==> src/rtl/sec_ded_encoder_28_pipe.sv <==
// SEC-DED encoder for 28-bit cache words with a two-stage valid/ready pipeline,
// one-shot error injection on the codeword and a saturating count of words
// delivered downstream. Check-bit equations match sec_ded_decoder_28.
module sec_ded_encoder_28_pipe #(
  parameter int unsigned CNT_W     = 16,
  parameter bit          INJECT_EN = 1'b1
) (
  input  logic             clk_i,
  input  logic             rst_ni,
  input  logic             valid_i,
  output logic             ready_o,
  input  logic [27:0]      data_i,
  output logic             valid_o,
  input  logic             ready_i,
  output logic [27:0]      data_o,
  output logic [6:0]       ecc_o,
  input  logic             inj_arm_i,
  input  logic [34:0]      inj_mask_i,
  output logic             inj_busy_o,
  output logic [CNT_W-1:0] word_cnt_o
);

  // Data-bit membership of each check bit (bit n set = data bit n participates).
  localparam logic [27:0] M0 = 28'h6AAAD5B;
  localparam logic [27:0] M1 = 28'hB33366D;
  localparam logic [27:0] M2 = 28'h3C3C78E;
  localparam logic [27:0] M3 = 28'h3FC07F0;
  localparam logic [27:0] M4 = 28'h3FFF800;
  localparam logic [27:0] M5 = 28'hC000000;

  logic             vA_q, vB_q;
  logic [27:0]      dA_q, dB_q;
  logic [6:0]       eB_q;
  logic             busy_q;
  logic [34:0]      mask_q;
  logic [CNT_W-1:0] cnt_q;

  logic             advA, advB;
  logic             inj_apply;
  logic [5:0]       ecc_lo;
  logic [6:0]       ecc_full;
  logic [27:0]      dB_d;
  logic [6:0]       eB_d;

  // Handshake, check-bit generation and optional mask application between stages.
  always_comb begin
    advB      = ~vB_q | ready_i;
    advA      = ~vA_q | advB;
    ecc_lo[0] = ^(dA_q & M0);
    ecc_lo[1] = ^(dA_q & M1);
    ecc_lo[2] = ^(dA_q & M2);
    ecc_lo[3] = ^(dA_q & M3);
    ecc_lo[4] = ^(dA_q & M4);
    ecc_lo[5] = ^(dA_q & M5);
    ecc_full  = {(^dA_q) ^ (^ecc_lo), ecc_lo};
    inj_apply = INJECT_EN && busy_q && advB && vA_q;
    {eB_d, dB_d} = {ecc_full, dA_q} ^ (inj_apply ? mask_q : '0);
  end

  // Two pipeline stages; stage B holds while the downstream stalls.
  always_ff @(posedge clk_i) begin
    if (!rst_ni) begin
      vA_q <= 1'b0;
      dA_q <= '0;
      vB_q <= 1'b0;
      dB_q <= '0;
      eB_q <= '0;
    end else begin
      if (advA) begin
        vA_q <= valid_i;
        if (valid_i) dA_q <= data_i;
      end
      if (advB) begin
        vB_q <= vA_q;
        if (vA_q) begin
          dB_q <= dB_d;
          eB_q <= eB_d;
        end
      end
    end
  end

  // One-shot injection: arm captures the mask, first A->B move after arming consumes it.
  always_ff @(posedge clk_i) begin
    if (!rst_ni) begin
      busy_q <= 1'b0;
      mask_q <= '0;
    end else if (INJECT_EN) begin
      if (!busy_q && inj_arm_i) begin
        busy_q <= 1'b1;
        mask_q <= inj_mask_i;
      end else if (inj_apply) begin
        busy_q <= 1'b0;
      end
    end
  end

  // Saturating count of downstream handshakes.
  always_ff @(posedge clk_i) begin
    if (!rst_ni) begin
      cnt_q <= '0;
    end else if (vB_q && ready_i && (cnt_q != '1)) begin
      cnt_q <= cnt_q + CNT_W'(1);
    end
  end

  assign ready_o    = advA;
  assign valid_o    = vB_q;
  assign data_o     = dB_q;
  assign ecc_o      = eB_q;
  assign inj_busy_o = busy_q;
  assign word_cnt_o = cnt_q;

endmodule

==> config.mk <==
export PLATFORM = ihp-sg13g2
export DESIGN_NAME = sec_ded_encoder_28_pipe
export DESIGN_NICKNAME = d
export VERILOG_FILES = /design/src/rtl/sec_ded_encoder_28_pipe.sv
export SDC_FILE = /design/constraint.sdc
export NUM_CORES = 1
export LEC_CHECK = 0
export BUFFER_PORTS_ARGS = -buffer_cell sg13g2_buf_4
export CORE_MARGIN = 25
export CORE_UTILIZATION = 61
export CTS_BUF_LIST = sg13g2_buf_4
export DETAILED_ROUTE_END_ITERATION = 8
export PLACE_DENSITY = 0.89
export REMOVE_ABC_BUFFERS = 1
export SLEW_MARGIN = 30
export SYNTH_ARGS = -nofsm -noshare
export SYNTH_HDL_FRONTEND = slang
export SYNTH_SLANG_ARGS = --single-unit
==> constraint.sdc <==
create_clock -name clk_i -period 2.1 [get_ports clk_i]
set_input_delay 0 -clock clk_i [delete_from_list [all_inputs] [get_ports clk_i]]
set_output_delay 0 -clock clk_i [all_outputs]
set_load 0.02 [all_outputs]
### Word level (Yosys, flattened, before mapping)

Cells that the tools add are included.

* output and inout port bits: 54
* flip-flop bits (word level): 117
* word-level logic and storage cells: 36
* input bits: 68

* bitwise gates (word level): 6
* multiplexer cells: 3
* reduce and logical (&&, ||, !) cells: 17
* $add $sub $neg: 1
* equal/unequal tests: 1

Operators with widths (count)
* XOR reduction 28 bit: 7
* 2-to-1 mux 35 bit: 1
* bitwise XOR 35 bit: 1
* adder 16 x 1 -> 16 bit, second input constant: 1
* != test 16 bit, second input constant: 1
* XOR reduction 6 bit: 1
* logical AND 1 bit: 5
* AND reduction 2 bit: 2
* 2-to-1 mux 1 bit: 2
* NOT 1 bit: 2
* OR 1 bit: 2
* nonzero test 2 bit: 1
* logical NOT 1 bit: 1
* bitwise XOR 1 bit: 1

### Longest topological paths before layout

Gate-level depths: netlist of the first run.

* word-level depth: 6
* depth in mapped cells: 9
* depth with buffers taken out: 8

### Worst setup path after synthesis of the first run

No wires, ideal clock.

* path kind: flip-flop to flip-flop
* start: reg dA_q[3]
* end: reg eB_q[6], in the netlist ecc_o[6]
* arrival: 1.135 ns
* buffers on the path: 0
* period minus slack after synthesis: 1.262 ns
* stages on the path, launching flop included: 9
* library setup time: 0.127 ns
* path slack: 0.838 ns
* required time: 1.973 ns
* cells stage by stage: dfrbpq_1 > xor2_1 > xnor2_1 > xnor2_1 > xnor2_1 > xnor2_1 > xnor2_1 > xnor2_1 > a21oi_1

* word-level cells in the longest chain between the ends: 4
* elaborated cells on any way between the ends: 7
* classes of those cells: bitwise (2); reduce/logical (5)

RTL lines
* start: declaration: line 32 `logic [27:0] dA_q, dB_q;`
* start signal: assignment: line 71 `if (valid_i) dA_q <= data_i;`
* XOR reduction 28 bit, on equally long branches: line 49, 50, 51
* XOR reduction 6 bit: line 55 `ecc_full = {(^dA_q) ^ (^ecc_lo), ecc_lo};`
* bitwise XOR 1 bit *: line 55
* bitwise XOR 35 bit *: line 57 `{eB_d, dB_d} = {ecc_full, dA_q} ^ (inj_apply ? mask_q : '0);`
* end signal: assignment: line 67 `eB_q <= '0;`
* end signal: assignment: line 77 `eB_q <= eB_d;`
* end: declaration: line 33 `logic [6:0] eB_q;`

Mark *: on every way between the ends. The rest lies on a longest branch, timed or not.
A chain may end at the register's enable or synchronous reset.

### Final worst setup path of the first run

* start: reg vB_q, in the netlist valid_o
* end: reg dA_q[27]

* word-level cells in the longest chain between the ends: 4

RTL lines
* start: declaration: line 31 `logic vA_q, vB_q;`
* start signal: assignment: line 74 `vB_q <= vA_q;`
* NOT 1 bit: line 47 `advB = ~vB_q | ready_i;`
* OR 1 bit: line 47
* OR 1 bit: line 48 `advA = ~vA_q | advB;`
* AND reduction 2 bit (no line)

No other way between the ends.

==> results of run 1 <==
==> layer usage <==
layer / vias up / track usage (%) / share of wire (%)
Metal1: 2875 / - / -
Metal2: 3063 / 35.2 / 51
Metal3: 496 / 17.1 / 38
Metal4: 13 / 1.76 / 11
Metal5: - / 0 / 0.20
==> area by class of cell <==
cell class	instances	area [sq um]
flip-flops and latches	117	5730
multi-input cells	492	4730
repair buffers	258	3460
fillers	369	1460
tie cells	117	849
clock buffers	49	711
clock inverters	11	59.9
inverters	5	27.2
==> Yosys cell counts, drive strengths merged <==
cell type and n:
xnor2 64, or2 1, and4 1, xor2 44, nand2 110, a21oi 101, nand3 33, inv 5
nor2 80, dfrbpq 117, tiehi 1, o21ai 5, buf 42, and2 4, nand2b 39, and3 1
nor3 2, nor2b 4, nand4 3
==> final timing paths <==
path / depth (start not counted) / slack [ns] / to / start
setup / recovery: 7 / 0.32 / dA_q[27] / valid_o
hold / removal: 4 / 0.04 / dA_q[15] / valid_i
setup reg to reg: 7 / 0.32 / dA_q[27] / valid_o
hold reg to reg: 2 / 0.31 / data_o[11] / data_o[11]
==> flip-flops by register name, summed over array words and instances (netlist names) <==
signal / cells
word_cnt_o: 16
vA_q: 1
valid_o: 1
mask_q: 35
dA_q: 28
ecc_o: 7
inj_busy_o: 1
data_o: 28
==> power groups by stage <==
stage / clock [uW] / combinational [uW] / sequential [uW]
4_1_cts: 1500 / 778 / 3210
3_3_place_gp: 0 / 661 / 3230
3_5_place_dp: 0 / 677 / 3240
2_1_floorplan: 0 / 432 / 3250
6_report: 1570 / 848 / 3210
5_1_grt: 1660 / 903 / 3220
==> tightest hold or removal path, delay by kind of cell <==
| kind | cells | cell delay [ns] |
|---|---|---|
| buf+inv | 2 | 0.24 |
| compound gates | 1 | 0.07 |
| simple gates | 1 | 0.07 |
==> cells by family (layout without fill, tap and decap cells) <==
group	count (synthesis)	count (layout)	share of synthesized area, %
AO/OA/AOI/OAI	106	106	8.95
flip-flops	117	117	53.0
buffers and inverters	47	323	3.09
AND/OR/NAND/NOR	278	278	20.3
other	1	117	0.0672
XOR/XNOR	108	108	14.5
==> metrics by stage <==
stage	area [sq um]	utilization (%)	cells	power, uW	hold WS [ns]
after CTS	15600	91.5	1049	5490	0.00180
final	15600	91.5	1049	5630	0.0443
after floorplan	11300	-	731	3680	0.0794
after global routing	15600	91.5	1049	5780	0.0284
after detailed placement	13500	79.4	911	3910	0.173
after global placement	13500	79.4	911	3890	0.171
==> timing repair <==
item,in CTS,in global routing
setup buffers,0,0
hold endpoints to repair,72,0
endpoints found under the setup margin,0,0
hold buffers,78,0
==> qor.yml, run 1 <==
taps: 0
port_buffers: 121
initial_core_util_pct: 63.5
grt_max_degree: 17
max_cap_violations: 0
crit_chain: "nor2b_1 > nand2_1 > buf_1 > buf_1 > nand3_1 > dlygate4sd3_1 > a21oi_1"
clock_path_buffers: 3
setup_viol: 0
pwr-share-seq_pct: 57.0
hold_viol_final: 0
arrival_ns: 2.02
grt_pass1_wl_mm: 48.7
finalCritPeriodShare_pct: 84.8
die_width_um: 183
drcViolationCount: 0
diodes: 0
relSlewSlack_pct: 83.7
synth-seq-cells: 117
critPathRequiredTime_ns: 2.34
final.setup.worst_slack_ns: 0.319
p_sw_share_pct: 21.4
hpwlAfterDp_mm: 18.4
crit_type: "flip-flop to flip-flop"
wl_per_cell_um: 30.8
rsz0062_at_grt: "no"
syn_inst: 657
fmax_mhz: 562
die_h_um: 183
start_kind: "flip-flop"
tns_ns: 0
core_area_sq_mm: 0.0170
ant_nets: 0
drtPass1Iterations: 5
ir_drop_mv: 4.30
cts_resized: 0
path_common_cell: "buf_1"
synth_area_leaders: "dfrbpq_1 (53%), xnor2_1 (8.6%), a21oi_1 (8.4%), nand2_1 (7.4%), xor2_1 (5.9%)"
place_congestion: 0.526
overflow: 0
drv_fanout: 1
yosysTopAreaCellShare_pct: 53.0
cts_tree: "built"
grt_pass1_vias: 6324
clock_latency_ns: 0.38
critPathTopFamily: "buffers and inverters"
status: "complete, but fails checks"
endpoint_kind: "flip-flop"
synth_area_sq_mm: 0.0108
cts_root_buf: "buf_4"
violations: "max-fanout violations"
synth.distinct_cells: 22
drt_iter0_markers: 592
vias_per_cell: 6.15
clkSinkCount: 117
yosysTopAreaCell: "dfrbpq_1"
num_vias: 6447
critPathSlowestCell: "dlygate4sd3_1"
critPathMaxFanout: 8
p_leak_uw: 0.255
wl_mm: 32.4
place_ws_ns: 0.684
nets: 1108
grt_usage_pct: 12.9
ioPinCount: 122
yosysWarningCount: 1
cts_max_level: 5
p_int_uw: 4430
area_growth_pct: 44.1
rows: 34
cp_num_buf_inv: 3
fin_crit_ns: 1.78
cts_made_buffers: 49
antenna_found_initial: 0
tightest_slew_ns: 0.408
syn_avg_cell_area_sq_um: 16.4
dieArea_sq_mm: 0.0335
layout-drive-gt1-share_pct: 16.4
metal3_length_mm: 12.4
final_common_cell: "buf_4"
drt-metal2-wl_mm: 16.4
power_density_mw_per_mm2: 362
comb_power_share_pct: 15.1
route.metal4.wl_mm: 3.48
clk_pin_slew_ns: 0.04
p_clk_share_pct: 27.9
crit_path_max_incr_delay_ns: 0.39
p_switching_uw: 1210
drv_slew: 0
fin_worst_skew_ns: 0.0153
hold_class: "input pin to flip-flop"
layout_common_cells: "buf_4 (170), dfrbpq_1 (117), tiehi (117)"
seq_area_frac_synth_pct: 53.0
(Power assumes the default switching activity.)
==> run 2: changes to the inputs <==
- CORE_UTILIZATION: 61 -> 52
- PLACE_DENSITY: 0.89 -> 0.8
- clock period: 2.1 -> 1.6 ns (I/O delays scaled with it)
==> run 2 against run 1 <==
  * Wire length is 23% lower
  * Core utilization shrank 14 points
  * Critical endpoint is now ready_o
  * Sequential power up 31%
  * Cell area shrank 0.34%
  * Largest cell class unchanged
  * Combinational power up 20%
  * Worst setup slack got worse by 0.17 ns
  * The run still ends with max-fanout violations unresolved
  * Critical path type is now flip-flop to primary output
==> qor.yml, run 2 (synthesized netlist as in run 1, its figures left out) <==
num_vias: 5461  # -15%
clock_path_buffers: 3  # unchanged
final_common_cell: "buf_4"
metal3_length_mm: 10.4  # -16%
critPathMaxFanout: 8  # unchanged
pwr-share-seq_pct: 58.3  # +1.3 points
largest_reg_flops: 35  # unchanged
antenna_found_initial: 0  # unchanged
place_ws_ns: 0.236  # -0.448 ns
rows: 37  # +8.8%
setup_viol: 0  # unchanged
vias_per_cell: 5.22  # -15%
arrival_ns: 1.45  # -0.57 ns
cts_max_level: 5  # unchanged
final_cell_count_no_fill: 1046  # -0.29%
finalCritPeriodShare_pct: 90.9
utilization_pct: 77.3  # -14 points
nets: 1105  # -0.27%
drtPass1Iterations: 4  # -1
comb_power_share_pct: 14.1  # -1.0 points
dieArea_sq_mm: 0.0377  # +12%
ir_drop_mv: 8.28  # +93%
fill_cells: 842  # +130%
relSlewSlack_pct: 88.4  # +4.7 points
cts_root_buf: "buf_4"
clock_latency_ns: 0.38  # about the same
tns_ns: 0  # unchanged
ioPinCount: 122  # unchanged
initial_core_util_pct: 53.8  # -9.6 points
fin_crit_ns: 1.45
fmax_mhz: 688
layout-drive-gt1-share_pct: 17.7  # +1.3 points
power_density_mw_per_mm2: 465  # +28%
rsz0062_at_grt: "no"
grt_usage_pct: 9.08  # -3.9 points
grt_pass1_wl_mm: 39.0  # -20%
port_buffers: 121  # unchanged
drt-metal2-wl_mm: 13.7  # -17%
fin_worst_skew_ns: 0.0118  # -0.00350 ns
drv_slew: 0  # unchanged
route.metal4.wl_um: 875  # -75%
taps: 0  # unchanged
clk_pin_slew_ns: 0.04  # about the same
p_int_uw: 5810  # +31%
hpwlAfterDp_mm: 18.3  # -0.88%
wl_per_cell_um: 23.9  # -23%
grt_pass1_vias: 5789  # -8.5%
critPathRequiredTime_ns: 1.60  # -0.74 ns
crit_type: "flip-flop to primary output"
die_h_um: 194  # +6.0%
clkSinkCount: 117  # unchanged
tightest_slew_ns: 0.291  # -0.117 ns
drv_fanout: 1  # unchanged
dp_cells: 918  # +0.77%
grt_max_degree: 17  # unchanged
violations: "max-fanout violations"
endpoint_kind: "primary output"
p_switching_uw: 1400  # +16%
ant_nets: 0  # unchanged
area_growth_pct: 43.6
p_leak_uw: 0.402  # +58%
core_area_sq_mm: 0.0201  # +18%
wl_mm: 25.0  # -23%
drt_iter0_markers: 287  # -52%
final.setup.worst_slack_ns: 0.146  # -0.173 ns
place_congestion: 0.518  # -1.5%
cts_tree: "built"
hold_viol_final: 0  # unchanged
cts_made_buffers: 49  # unchanged
p_sw_share_pct: 19.5  # -2.0 points
diodes: 0  # unchanged
start_kind: "flip-flop"
p_total_uw: 7210  # +28%
p_clk_share_pct: 27.6  # -0.3 points
regMostFlops: "mask_q"
post-cts-setup-buffers: 0  # unchanged
status: "complete, but fails checks"
max_cap_violations: 0  # unchanged
overflow: 0  # unchanged
layout_common_cells: "buf_4 (171), dfrbpq_1 (117), tiehi (117)"
drcViolationCount: 0  # unchanged
hold_class: "input pin to flip-flop"
die_width_um: 194  # +6.0%
==> run 2: changes by cell type in the layout (fill, tap and decap cells not counted), sizes merged <==
cell,previous run,this run
buf,229,236
dlygate4sd3,78,68
==> run 2: final timing paths <==
| path | start | end | slack, ns | cells after the start |
|---|---|---|---|---|
| setup reg to reg | valid_o | dA_q[22] | 0.20 | 7 |
| setup / recovery | valid_o | ready_o | 0.15 | 6 |
| hold / removal | inj_mask_i[18] | mask_q[18] | 0.16 | 4 |
| hold reg to reg | ecc_o[5] | ecc_o[5] | 0.31 | 2 |
==> run 2: per-layer routing <==
| metal | vias to the layer above | share of wire [%] | track usage, % |
|---|---|---|---|
| Metal1 | 2862 | - | - |
| Metal2 | 2445 | 55 | 23.5 |
| Metal3 | 151 | 42 | 13.7 |
| Metal4 | 3 | 3.5 | 0.215 |
| Metal5 | - | 0.092 | 0 |
==> run 2: what timing repair did <==
item                       in CTS  in global routing
resized for setup               0                  2
hold buffers                   68                  0
hold endpoints to repair       73                  0
setup endpoints to repair       0                  2
==> run 2: power by group through the flow <==
stage          combinational (uW)  clock (uW)  sequential (uW)
2_1_floorplan                 567           0             4260
3_3_place_gp                  884           0             4240
3_5_place_dp                  894           0             4250
4_1_cts                      1010        2000             4210
5_1_grt                      1110        2160             4210
6_report                     1020        1990             4210
==> run 2: worst max-delay path, stage by stage, from the launching register on <==
cell      delay (ns)
dfrbpq_1        0.23
nor2b_2         0.18
nand2_1         0.10
buf_1           0.14
buf_2           0.16
buf_1           0.15
buf_4           0.12
==> run 2: area by class of cell <==
type	count	area, sq um	share of cell area (%)
clock inverter	11	59.9	0.386
inverter	5	27.2	0.175
multi-input combinational	492	4740	30.5
clock buffer	49	711	4.58
timing repair buffer	255	3400	21.9
tie	117	849	5.47
sequential	117	5730	36.9
==> run 2: per-stage QoR <==
step | instance area [sq um] | hold slack, ns
2_1_floorplan | 11300 | 0.0794
5_1_grt | 15500 | 0.145
6_report | 15500 | 0.162
3_5_place_dp | 13600 | 0.175
3_3_place_gp | 13600 | 0.172
4_1_cts | 15500 | 0.155
==> run 3: changes to the inputs <==
- CELL_PAD_IN_SITES_DETAIL_PLACEMENT: not set -> 0
- CELL_PAD_IN_SITES_GLOBAL_PLACEMENT: not set -> 1
- CORE_UTILIZATION: 52 -> 41
- PLACE_DENSITY: 0.8 -> not set
- PLACE_DENSITY_LB_ADDON: not set -> 0.1
==> run 3 against run 2 <==
  * First-iteration DRC count down 38%
  * Wire length down 2.1%
  * Sequential cell count unchanged
  * The flow still finishes with violations (max-fanout violations)
  * Clock power about the same
  * Fmax up 1.1%
  * Cell area up 0.95%
  * Non-clock buffer count up 11
  * Combinational power about the same
  * Die area up 20%
==> qor.yml, run 3 (synthesized netlist as in run 1, its figures left out) <==
violations: "max-fanout violations"
post-cts-setup-buffers: 0  # unchanged
crit_chain: "nor2b_2 > nand2_1 > buf_2 > buf_1 > nand3_1 > dlygate4sd3_1 > a21oi_1"
critPathSlowestCell: "dlygate4sd3_1"
overflow: 0  # unchanged
cts_made_buffers: 49  # unchanged
die_h_um: 212  # +9.4%
fmax_mhz: 696  # +1.1%
hpwlAfterDp_mm: 18.9  # +3.4%
final_common_cell: "buf_4"
comb_power_share_pct: 14.2  # about the same
p_sw_share_pct: 19.1  # -0.34 points
finalCritPeriodShare_pct: 89.9  # -0.99 points
fin_crit_ns: 1.44  # -0.0158 ns
fin_worst_skew_ns: 0.0122  # +0.000464 ns
crit_type: "flip-flop to flip-flop"
clkSinkCount: 117  # unchanged
metal3_length_mm: 10.7  # +2.5%
status: "complete, but fails checks"
num_vias: 5275  # -3.4%
setup_viol: 0  # unchanged
dp_cells: 917  # -0.11%
critPathRequiredTime_ns: 1.85  # +0.25 ns
drt_iter0_markers: 179  # -38%
grt_usage_pct: 7.45  # -1.6 points
start_kind: "flip-flop"
core_area_sq_mm: 0.0257  # +28%
critPathMaxFanout: 8  # unchanged
route.metal4.wl_um: 314  # -64%
utilization_pct: 61.0  # -16 points
nets: 1116  # +1.0%
p_clk_share_pct: 27.4  # -0.2 points
die_width_um: 212  # +9.4%
crit_path_max_incr_delay_ns: 0.40  # +0.17 ns
arrival_ns: 1.69  # +0.24 ns
grt_pass1_wl_mm: 38.6  # -0.89%
relSlewSlack_pct: 89.8  # +1.4 points
layout-drive-gt1-share_pct: 17.1  # -0.56 points
layout_common_cells: "buf_4 (170), dfrbpq_1 (117), tiehi (117)"
ant_nets: 0  # unchanged
clock_latency_ns: 0.39  # about the same
antenna_found_initial: 0  # unchanged
place_congestion: 0.530  # +2.3%
cts_tree: "built"
ioPinCount: 122  # unchanged
power_density_mw_per_mm2: 459  # -1.2%
clk_pin_slew_ns: 0.04  # about the same
drv_fanout: 1  # unchanged
p_leak_uw: 0.721  # +79%
largest_reg_flops: 35  # unchanged
rows: 42  # +14%
drcViolationCount: 0  # unchanged
ir_drop_mv: 9.00  # +8.8%
pwr-share-seq_pct: 58.4  # about the same
hold_viol_final: 0  # unchanged
postLayoutCellArea_sq_mm: 0.0157  # +0.95%
place_area_sq_mm: 0.0136  # -0.37%
drt-metal2-wl_mm: 13.5  # -1.4%
wl_per_cell_um: 23.1  # -3.1%
tightest_slew_ns: 0.256  # -0.0348 ns
rsz0062_at_grt: "no"
dieArea_sq_mm: 0.0451  # +20%
hold_class: "input pin to flip-flop"
p_int_uw: 5820  # +0.15%
endpoint_kind: "flip-flop"
taps: 0  # unchanged
vias_per_cell: 4.99  # -4.4%
wl_mm: 24.5  # -2.1%
cts_root_buf: "buf_4"
grt_pass1_vias: 5792  # +0.052%
initial_core_util_pct: 42.1  # -12 points
clock_path_buffers: 3  # unchanged
drv_slew: 0  # unchanged
diodes: 0  # unchanged
cts_max_level: 5  # unchanged
grt_max_degree: 17  # unchanged
drtPass1Iterations: 4  # unchanged
port_buffers: 121  # unchanged
area_growth_pct: 45.0
tns_ns: 0  # unchanged
p_switching_uw: 1380  # -2.0%
regMostFlops: "mask_q"
final_cell_count_no_fill: 1057  # +1.1%
max_cap_violations: 0  # unchanged
[run 3: timing repair]
| action | in CTS | in global routing |
|---|---|---|
| hold buffers | 80 | 0 |
| setup endpoints to repair | 0 | 13 |
| hold endpoints to repair | 77 | 0 |
| resized for setup | 0 | 3 |
[run 3: final timing paths]
kind | depth (start not counted) | to | from | slack, ns
max | 7 | dA_q[14] | valid_o | 0.16
min | 4 | mask_q[7] | inj_mask_i[7] | 0.16
max reg2reg | 7 | dA_q[14] | valid_o | 0.16
min reg2reg | 2 | mask_q[2] | mask_q[2] | 0.30
[run 3: power by group through the flow]
| stage | combinational, uW | clock [uW] | sequential, uW |
|---|---|---|---|
| 2_1_floorplan | 567 | 0 | 4260 |
| 3_3_place_gp | 899 | 0 | 4240 |
| 3_5_place_dp | 896 | 0 | 4250 |
| 4_1_cts | 1020 | 2010 | 4210 |
| 5_1_grt | 1130 | 2170 | 4210 |
| 6_report | 1020 | 1970 | 4200 |
[run 3: area by class of cell]
type                       instances  area [sq um]
timing repair buffer             266          3550
inverter                           5          27.2
sequential                       117          5730
clock inverter                    11          59.9
tie                              117           849
clock buffer                      49           711
multi-input combinational        492          4740
fill                            1402         10000
[run 3: metrics by stage]
| step | power (uW) | worst slack, ns | hold slack (ns) |
|---|---|---|---|
| floorplan | 4830 | -0.618 | 0.0794 |
| CTS | 7240 | 0.0306 | 0.134 |
| global route | 7510 | 0.0421 | 0.125 |
| global placement | 5140 | 0.237 | 0.169 |
| detailed placement | 5140 | 0.205 | 0.174 |
| finish | 7190 | 0.162 | 0.159 |
[run 3: per-layer routing]
metal | track usage, % | part of all wire (%) | vias up
Metal1 | - | - | 2886
Metal2 | 18.6 | 55 | 2334
Metal3 | 11.8 | 44 | 55
Metal4 | 0.146 | 1.3 | 0
Metal5 | 0 | 0 | -
[run 3: worst max-delay path, delay by kind of cell, from the launching register on]
family                 cells  cell delay (ns)
and+or+nand+nor            3             0.30
buffers and inverters      3             0.74
DFF                        1             0.19
AOI/OAI and AO/OA          1             0.07
